--- config.mk ---
export PLATFORM = asap7
export DESIGN_NAME = maxnet_loader_flat
export DESIGN_NICKNAME = d
export VERILOG_FILES = /design/src/rtl/maxnet_loader_if.sv /design/src/rtl/maxnet_loader.sv /design/src/flat_wrapper.sv
export SDC_FILE = /design/constraint.sdc
export NUM_CORES = 1
export LEC_CHECK = 0
export BUFFER_PORTS_ARGS = -buffer_cell BUFx2_ASAP7_75t_R
export CORE_MARGIN = 0.5
export CORE_UTILIZATION = 50
export CORNER = BC
export DETAILED_ROUTE_END_ITERATION = 6
export GPL_TIMING_DRIVEN = 0
export PLACE_DENSITY_LB_ADDON = 0.15
export SKIP_CTS_REPAIR_TIMING = 1
export SLEW_MARGIN = 20
export SYNTH_ARGS = -nofsm -noshare
export SYNTH_HDL_FRONTEND = slang
export SYNTH_SLANG_ARGS = --single-unit
--- constraint.sdc ---
# times in ps, capacitances in fF
create_clock -name clk -period 320 [get_ports clk]
set_clock_uncertainty 15 [all_clocks]
set_input_delay 96 -clock clk [delete_from_list [all_inputs] [get_ports clk]]
set_output_delay 96 -clock clk [all_outputs]
set_load 1 [all_outputs]
--- src/rtl/maxnet_loader_if.sv ---
// Upstream word stream into the MaxNet loader: a valid/ready handshake carrying one WIDTH-bit word.
interface maxnet_loader_if #(
    parameter int WIDTH = 32
);
    logic             in_valid;
    logic [WIDTH-1:0] in_data;
    logic             in_ready;

    modport master (
        output in_valid,
        output in_data,
        input  in_ready
    );

    modport slave (
        input  in_valid,
        input  in_data,
        output in_ready
    );
endinterface

--- src/rtl/maxnet_loader.sv ---
// MaxNet write-side front end: collects N activations plus an N*N weight matrix from a word stream,
// presents them on flat X/W buses and hands the frame to the controller with a one-cycle start pulse.
module maxnet_loader #(
    parameter int WIDTH = 32,
    parameter int N     = 4
) (
    input  logic                             clk,
    input  logic                             rst,
    maxnet_loader_if.slave                   s_in,
    input  logic                             net_busy,
    input  logic                             net_done,
    output logic [N*WIDTH-1:0]               x_flat,
    output logic [N*N*WIDTH-1:0]             w_flat,
    output logic                             loaded,
    output logic                             start,
    output logic [$clog2(N+N*N+1)-1:0]       word_cnt
);
    localparam int FRAME = N + N*N;
    localparam int CW    = $clog2(FRAME + 1);

    typedef enum logic [1:0] {
        S_FILL,
        S_ARM,
        S_RUN
    } state_t;

    state_t           r_state;
    state_t           w_next;
    logic [CW-1:0]    r_cnt;
    logic [WIDTH-1:0] r_mem [FRAME];
    logic             w_fill;
    logic             w_ready;
    logic             w_accept;
    logic             w_last;

    // in_ready is held low for the whole reset cycle, whatever state the register holds.
    assign w_ready        = w_fill && !rst;
    assign s_in.in_ready  = w_ready;
    assign w_accept       = s_in.in_valid && w_ready;
    assign w_last         = (r_cnt == CW'(FRAME - 1));
    assign word_cnt       = r_cnt;

    always_ff @(posedge clk) begin
        // NOTE: sequential state uses non-blocking assignments so every register samples pre-edge values.
        if (rst) begin
            r_state <= S_FILL;
        end else begin
            r_state <= w_next;
        end
    end

    always_comb begin
        // NOTE: every output of this block gets a default first, so no path can infer a latch.
        w_next = r_state;
        w_fill = 1'b0;
        loaded = 1'b0;
        start  = 1'b0;
        case (r_state)
            S_FILL: begin
                w_fill = 1'b1;
                if (w_accept && w_last) begin
                    w_next = S_ARM;
                end
            end
            S_ARM: begin
                loaded = 1'b1;
                start  = !net_busy;
                if (!net_busy) begin
                    w_next = S_RUN;
                end
            end
            S_RUN: begin
                loaded = 1'b1;
                if (net_done) begin
                    w_next = S_FILL;
                end
            end
            default: begin
                w_next = S_FILL;
            end
        endcase
    end

    always_ff @(posedge clk) begin
        if (rst) begin
            r_cnt <= '0;
            // NOTE: the frame storage is cleared on reset because the datapath reads it directly as X/W.
            for (int k = 0; k < FRAME; k++) begin
                r_mem[k] <= '0;
            end
        end else if (w_accept) begin
            r_mem[r_cnt] <= s_in.in_data;
            r_cnt        <= w_last ? '0 : r_cnt + 1'b1;
        end
    end

    // Words 0..N-1 are activations, the remaining N*N are the row-major weights.
    for (genvar gi = 0; gi < N; gi++) begin : g_x
        assign x_flat[gi*WIDTH +: WIDTH] = r_mem[gi];
    end

    for (genvar gj = 0; gj < N*N; gj++) begin : g_w
        assign w_flat[gj*WIDTH +: WIDTH] = r_mem[N + gj];
    end
endmodule

--- src/flat_wrapper.sv ---
// flat-port wrapper written by rule: the top's interface ports become plain ports
module maxnet_loader_flat 
#(
    parameter int WIDTH = 32,
    parameter int N     = 4
)
  (clk, rst, net_busy, net_done, x_flat, w_flat, loaded, start, word_cnt, s_in_in_valid, s_in_in_data, s_in_in_ready);
  maxnet_loader_if #(.WIDTH(WIDTH)) s_in_i ();
  input  logic clk;
  input  logic rst;
  input  logic net_busy;
  input  logic net_done;
  output logic [N*WIDTH-1:0] x_flat;
  output logic [N*N*WIDTH-1:0] w_flat;
  output logic loaded;
  output logic start;
  output logic [$clog2(N+N*N+1)-1:0] word_cnt;
  input wire logic [$bits(s_in_i.in_valid)-1:0] s_in_in_valid;
  input wire logic [$bits(s_in_i.in_data)-1:0] s_in_in_data;
  output wire logic [$bits(s_in_i.in_ready)-1:0] s_in_in_ready;
  assign s_in_i.in_valid = s_in_in_valid;
  assign s_in_i.in_data = s_in_in_data;
  assign s_in_in_ready = s_in_i.in_ready;
  maxnet_loader #(.WIDTH(WIDTH), .N(N)) u_core (.clk(clk), .rst(rst), .s_in(s_in_i), .net_busy(net_busy), .net_done(net_done), .x_flat(x_flat), .w_flat(w_flat), .loaded(loaded), .start(start), .word_cnt(word_cnt));
endmodule
==> results of run 1 <==
==> sequential cells by signal (all words and copies together) (netlist names) <==
register         count
u_core.r_mem       640
u_core.word_cnt      5
u_core.r_state       2
==> power groups by stage <==
stage	Sequential (mW)	Clock (mW)	Combinational (mW)
floorplan	3.21	0	0.266
global placement	3.22	0	0.377
detailed placement	3.22	0	0.377
CTS	3.12	2.36	0.378
global route	3.11	2.44	0.391
finish	3.11	2.38	0.382
==> worst min-delay path: cells and delay by family, from the launching register on <==
kind	cells	cell delay [ps]
DFF	1	40
AOI/OAI and AO/OA	2	19
==> layout make-up <==
class	count	area share, %
buffer	340	5.90
clock buffer	54	2.89
clock inverter	8	0.133
inverter	649	5.79
multi-input combinational	1879	35.8
sequential	647	38.3
tap	268	1.59
timing repair buffer	651	9.63
==> synthesized netlist by cell type (all sizes together) <==
master	count
AOI211	33
XOR2	1
NAND3	1
DFFHQN	647
AO33	1
OR2	1
NOR2	544
AND3	552
NOR3	1
AND5	4
INV	649
NAND2	20
AND2	5
OA21	66
BUF	340
OAI21	64
AND4	2
XNOR2	4
OR5	2
AO21	577
AOI21	1
==> through the flow <==
step / setup WS [ps] / cells
floorplan: 59.1 / 3515
global placement: 36.8 / 4434
detailed placement: 36.5 / 4434
CTS: 21.2 / 4496
global route: 17.7 / 4496
finish: 26.1 / 4496
==> path summary, 6_finish.rpt <==
| check | depth (start not counted) | slack (ps) | startpoint | endpoint |
|---|---|---|---|---|
| min | 2 | 31 | u_core.r_mem[3][27] | u_core.r_mem[3][27] |
| max | 3 | 26 | u_core.r_state[0] | start |
| max reg2reg | 7 | 83 | u_core.r_state[1] | u_core.r_mem[8][14] |
| min reg2reg | 2 | 31 | u_core.r_mem[3][27] | u_core.r_mem[3][27] |
==> kinds of logic (layout without fill, tap and decap cells) <==
kind of cell           after synthesis  after routing  share of synthesized area, %
buffers and inverters              989           1702                          13.6
AND/OR/NAND/NOR                   1132           1132                          23.9
XOR/XNOR                             5              5                         0.190
flip-flops                         647            647                          44.6
AO/OA/AOI/OAI                      742            742                          17.6
==> routing by layer <==
metal  global-route usage (%)  part of all wire (%)
M2                       41.6                    37
M3                       32.3                    45
M4                       5.88                    14
M5                       3.84                   3.9
M6                          0                     0
M7                          0                     0
==> summary.json, run 1 <==
{
  "die-height": {"value": 30.1, "unit": "um"},
  "seq_power_share": {"value": 53.0, "unit": "%"},
  "clk_latency": {"value": 72, "unit": "ps"},
  "syn_to_final_growth": {"value": 16.6, "unit": "%"},
  "place_congestion": {"value": 0.588},
  "initial_core_utilization": {"value": 50.4, "unit": "%"},
  "area_after_detailed_placement": {"value": 478, "unit": "um2"},
  "buffer_ports.inserted": {"value": 651},
  "dp.final_hpwl": {"value": 9680, "unit": "um"},
  "slew_headroom": {"value": 68.3, "unit": "%"},
  "post_drt_via_cell_ratio": {"value": 7.51},
  "route.detailed.drc": {"value": 0},
  "groute.usage.overall": {"value": 17.0, "unit": "%"},
  "finalWorstPathRequiredPeriod": {"value": 294, "unit": "ps"},
  "report.power.total": {"value": 5.87, "unit": "mW"},
  "die-width": {"value": 30.1, "unit": "um"},
  "min_period_over_period": {"value": 91.8, "unit": "%"},
  "placeableCoreArea": {"value": 838, "unit": "um2"},
  "hp-class": {"value": "flop to flop"},
  "cp_data_arrival_time": {"value": 183, "unit": "ps"},
  "outcome": {"value": "completed"},
  "worst_setup_path_end_kind": {"value": "output pin"},
  "timing.final.setup_violations": {"value": 0},
  "clk_path_buf_depth": {"value": 3},
  "cts_num_sinks": {"value": 647},
  "postLayoutCoreUtil": {"value": 58.8, "unit": "%"},
  "setup_tns": {"value": 0, "unit": "ps"},
  "stdcell_area": {"value": 493, "unit": "um2"},
  "synthDominantAreaCellType": {"value": "DFFHQNx1_ASAP7_75t_R"},
  "power_switching": {"value": 1.41, "unit": "mW"},
  "ys_ff_latch": {"value": 647},
  "grt_start_max_net_pins": {"value": 27},
  "critical_path_start_type": {"value": "flop"},
  "detailroute.wirelength.m3": {"value": 6010, "unit": "um"},
  "cts-buffers-inserted": {"value": 35},
  "max_cap_violations": {"value": 0},
  "relative_contribution_of_combinational_cells_to_total_power": {"value": 6.5, "unit": "%"},
  "detail_route.wirelength.m2": {"value": 4950, "unit": "um"},
  "slew_violations": {"value": 0},
  "switching_share": {"value": 24.0, "unit": "%"},
  "floorplan.rows": {"value": 107},
  "detail_route.first_pass.iterations": {"value": 5},
  "wl_m4": {"value": 1860, "unit": "um"},
  "timing.critical_path.required": {"value": 209, "unit": "ps"},
  "vias": {"value": 33800},
  "multi_input_comb_area": {"value": 176, "unit": "um2"},
  "worstMarginPinSlew": {"value": 101, "unit": "ps"},
  "p_leak": {"value": 336, "unit": "nW"},
  "design.portCount": {"value": 685},
  "synth_seq_area_share": {"value": 44.6, "unit": "%"},
  "route.detailed.wl_per_inst": {"value": 2.97, "unit": "um"},
  "seqCellArea": {"value": 189, "unit": "um2"},
  "mappedNetlistArea": {"value": 423, "unit": "um2"},
  "cp_num_buf_inv": {"value": 2},
  "wl": {"value": 13300, "unit": "um"},
  "max_stage_delay": {"value": 49, "unit": "ps"},
  "drive_above_1_share": {"value": 33.3, "unit": "%"},
  "cts_tree": {"value": "built"},
  "violation_count_after_the_first_detailed_route_iteration": {"value": 766},
  "ys.warnings.count": {"value": 1},
  "vias_in_the_first_global_route": {"value": 28900},
  "cpMaxStageDelayCell": {"value": "DFFHQNx1_ASAP7_75t_R"},
  "critical_path.max_fanout": {"value": 4},
  "internal_power": {"value": 4.46, "unit": "mW"},
  "irDropWorstVdd": {"value": 0.00572, "unit": "V"},
  "worstPathCellList": {"value": "INVx1 -> AND3x1 -> BUFx2"},
  "fmax": {"value": 3400, "unit": "MHz"},
  "grt_pass1_wl": {"value": 18300, "unit": "um"},
  "die_area": {"value": 904, "unit": "um2"},
  "hold_slack": {"value": 31.3, "unit": "ps"},
  "drtAntennaViolNets": {"value": 0},
  "unique_masters_post_synth": {"value": 31},
  "fillCellCount": {"value": 4784},
  "ctsHtreeMaxLevel": {"value": 2},
  "n_antenna_cell": {"value": 0},
  "unrepaired_setup_endpoints_after_global_routing": {"value": "false"},
  "postSynthCellCount": {"value": 3515},
  "p_per_area": {"value": 11900, "unit": "nW/um2"},
  "clkTransAtPathRegs": {"value": 16, "unit": "ps"},
  "grt_overflow": {"value": 0},
  "setup.worst_path.class": {"value": "flop to output pin"},
  "syn-mean-instance-area": {"value": 0.120, "unit": "um2"},
  "power_frac_clock": {"value": 40.5, "unit": "%"},
  "netlist.area_leader.share": {"value": 44.6, "unit": "%"},
  "netlist_top_cells_area": {"value": "DFFHQNx1_ASAP7_75t_R 45%, AND3x1_ASAP7_75t_R 11%, NOR2x1_ASAP7_75t_R 11%"},
  "crit_family": {"value": "flip-flops"},
  "cts_root_buffer": {"value": "BUFx8_ASAP7_75t_R"},
  "most_common_cell_after_layout_fill_and_taps_aside": {"value": "BUFx2_ASAP7_75t_R"},
  "synth_fp_nets": {"value": 3552},
  "layout.cells.most_common_list": {"value": "865 x BUFx2_ASAP7_75t_R, 647 x DFFHQNx1_ASAP7_75t_R, 645 x INVx1_ASAP7_75t_R"},
  "hold_violations": {"value": 0},
  "net_total_in_the_final_layout": {"value": 4240}
}
Note: power is estimated with default switching activity, not from simulation.
==> run 2, diff against run 1 <==
- CORE_MARGIN: 0.5 -> 1
==> run 2 against run 1 <==
Against the previous run: cell count about the same; maximum frequency increased by 1.2%; register-to-register slack about the same; final area increased by 0.37%; critical path type unchanged; critical path depth increased by 1; clock power increased by 8%.
==> summary.json, run 2 (synthesis results as in run 1) <==
{
  "grt_overflow": {"value": 0},
  "slew_violations": {"value": 0},
  "p_leak": {"value": 338, "unit": "nW"},
  "clk_path_buf_depth": {"value": 3},
  "drtAntennaViolNets": {"value": 0},
  "post_drt_via_cell_ratio": {"value": 7.49},
  "net_total_in_the_final_layout": {"value": 4241},
  "groute.usage.overall": {"value": 16.3, "unit": "%"},
  "violation_count_after_the_first_detailed_route_iteration": {"value": 743},
  "hold-path-endpoint": {"value": "u_core.r_mem[0][18]"},
  "p_per_area": {"value": 12200, "unit": "nW/um2"},
  "cts_num_sinks": {"value": 647},
  "setup.worst_path.class": {"value": "flop to output pin"},
  "irDropWorstVdd": {"value": 0.00560, "unit": "V"},
  "fmax": {"value": 3440, "unit": "MHz"},
  "wl": {"value": 13800, "unit": "um"},
  "worst_r2r_endpoint": {"value": "u_core.r_mem[9][16]"},
  "reg2regPathDepth": {"value": 8},
  "timing.final.setup_violations": {"value": 0},
  "grt_pass1_wl": {"value": 18900, "unit": "um"},
  "cp_data_arrival_time": {"value": 179, "unit": "ps"},
  "hold_violations": {"value": 0},
  "ctsHtreeMaxLevel": {"value": 2},
  "n_antenna_cell": {"value": 0},
  "dp.final_hpwl": {"value": 10000, "unit": "um"},
  "setup_tns": {"value": 0, "unit": "ps"},
  "detail_route.first_pass.iterations": {"value": 5},
  "route.detailed.drc": {"value": 0},
  "hp-class": {"value": "flop to flop"},
  "min_delay_path_depth": {"value": 2},
  "drive_above_1_share": {"value": 33.4, "unit": "%"},
  "initial_core_utilization": {"value": 50.4, "unit": "%"},
  "place_congestion": {"value": 0.594},
  "timing.critical_path.required": {"value": 209, "unit": "ps"},
  "worst_setup_path_end_kind": {"value": "output pin"},
  "critical_path.max_fanout": {"value": 7},
  "cts_root_buffer": {"value": "BUFx8_ASAP7_75t_R"},
  "die-width": {"value": 31.1, "unit": "um"},
  "die-height": {"value": 31.1, "unit": "um"},
  "grt_start_max_net_pins": {"value": 27},
  "syn_to_final_growth": {"value": 17.0, "unit": "%"},
  "ff2ff_setup_slack": {"value": 82, "unit": "ps"},
  "vias": {"value": 33700},
  "design.portCount": {"value": 685},
  "buffer_ports.inserted": {"value": 651},
  "placeableCoreArea": {"value": 838, "unit": "um2"},
  "area_after_detailed_placement": {"value": 478, "unit": "um2"},
  "critical_path.reg2reg.startpoint": {"value": "u_core.word_cnt[3]"},
  "min_period_over_period": {"value": 90.7, "unit": "%"},
  "floorplan.rows": {"value": 107},
  "hold_path.startpoint": {"value": "u_core.r_mem[0][18]"},
  "route.detailed.wl_per_inst": {"value": 3.06, "unit": "um"},
  "layout.cells.most_common_list": {"value": "864 x BUFx2_ASAP7_75t_R, 647 x DFFHQNx1_ASAP7_75t_R, 645 x INVx1_ASAP7_75t_R"},
  "worstMarginPinSlew": {"value": 92.1, "unit": "ps"},
  "most_common_cell_after_layout_fill_and_taps_aside": {"value": "BUFx2_ASAP7_75t_R"},
  "registers.top_by_ff_count": {"value": "u_core.r_mem"},
  "unrepaired_setup_endpoints_after_global_routing": {"value": "false"},
  "clkTransAtPathRegs": {"value": 14, "unit": "ps"},
  "die_area": {"value": 965, "unit": "um2"},
  "largest_reg_flops": {"value": 640},
  "cts-buffers-inserted": {"value": 36},
  "outcome": {"value": "completed"},
  "critical_path_start_type": {"value": "flop"},
  "max_cap_violations": {"value": 0},
  "slew_headroom": {"value": 71.2, "unit": "%"},
  "stdcell_area": {"value": 495, "unit": "um2"},
  "finalWorstPathRequiredPeriod": {"value": 290, "unit": "ps"},
  "clk_latency": {"value": 74, "unit": "ps"},
  "vias_in_the_first_global_route": {"value": 28900},
  "cts_tree": {"value": "built"}
}
==> run 2: layer usage <==
layer | vias to the layer above | global-route usage, % | routed length, um
M5 | 6 | 4.09 | 579
M6 | 0 | 0 | 2
M4 | 508 | 6.39 | 1930
M1 | 12300 | - | -
M2 | 18100 | 39.2 | 5080
M3 | 2805 | 30.6 | 6160
M7 | - | 0 | 0
==> run 2: power by group <==
group / internal [mW] / switching (mW) / total [mW]
logic: 0.121 / 0.263 / 0.384
registers: 3.09 / 0.0243 / 3.11
clock network: 1.39 / 1.17 / 2.56
==> run 2: worst max-delay path, cell delays in order (launching register included) <==
cell and delay [ps]:
DFFHQNx1_ASAP7_75t_R 38, BUFx4f_ASAP7_75t_R 18, AND2x4_ASAP7_75t_R 19, AND2x2_ASAP7_75t_R 16, BUFx2_ASAP7_75t_R 14
==> run 2: metrics by stage <==
step | worst slack, ps | utilization [%] | power [mW] | hold WS [ps] | cells
after floorplan | 59.1 | - | 3.48 | 30.2 | 3515
after global placement | 35.4 | 57.0 | 3.60 | 31.2 | 4434
after detailed placement | 35.8 | 57.0 | 3.60 | 31.3 | 4434
after CTS | 23.0 | 59.0 | 6.05 | 27.7 | 4498
after global routing | 20.1 | 59.0 | 6.13 | 29.9 | 4498
final | 29.7 | 59.0 | 6.05 | 31.3 | 4498
==> run 2: worst max path at each step <==
stage | start | to | slack, ps | cells past startpoint
after floorplan | rst | u_core.r_mem[2][12] | 59 | 8
after global placement | rst | u_core.r_mem[10][19] | 35 | 8
after detailed placement | s_in_in_valid | u_core.r_mem[8][22] | 36 | 6
after CTS | u_core.r_state[0] | start | 23 | 3
after global routing | u_core.r_state[0] | start | 20 | 3
final | u_core.r_state[1] | s_in_in_ready | 30 | 4
==> run 2: cell type report <==
class / instances / area, um2
buffer: 340 / 29.1
clock buffer: 55 / 15.5
clock inverter: 9 / 1.25
fill: 4779 / 343
inverter: 649 / 28.5
multi-input combinational: 1879 / 176
sequential: 647 / 189
tap: 268 / 7.81
timing repair buffer: 651 / 47.5
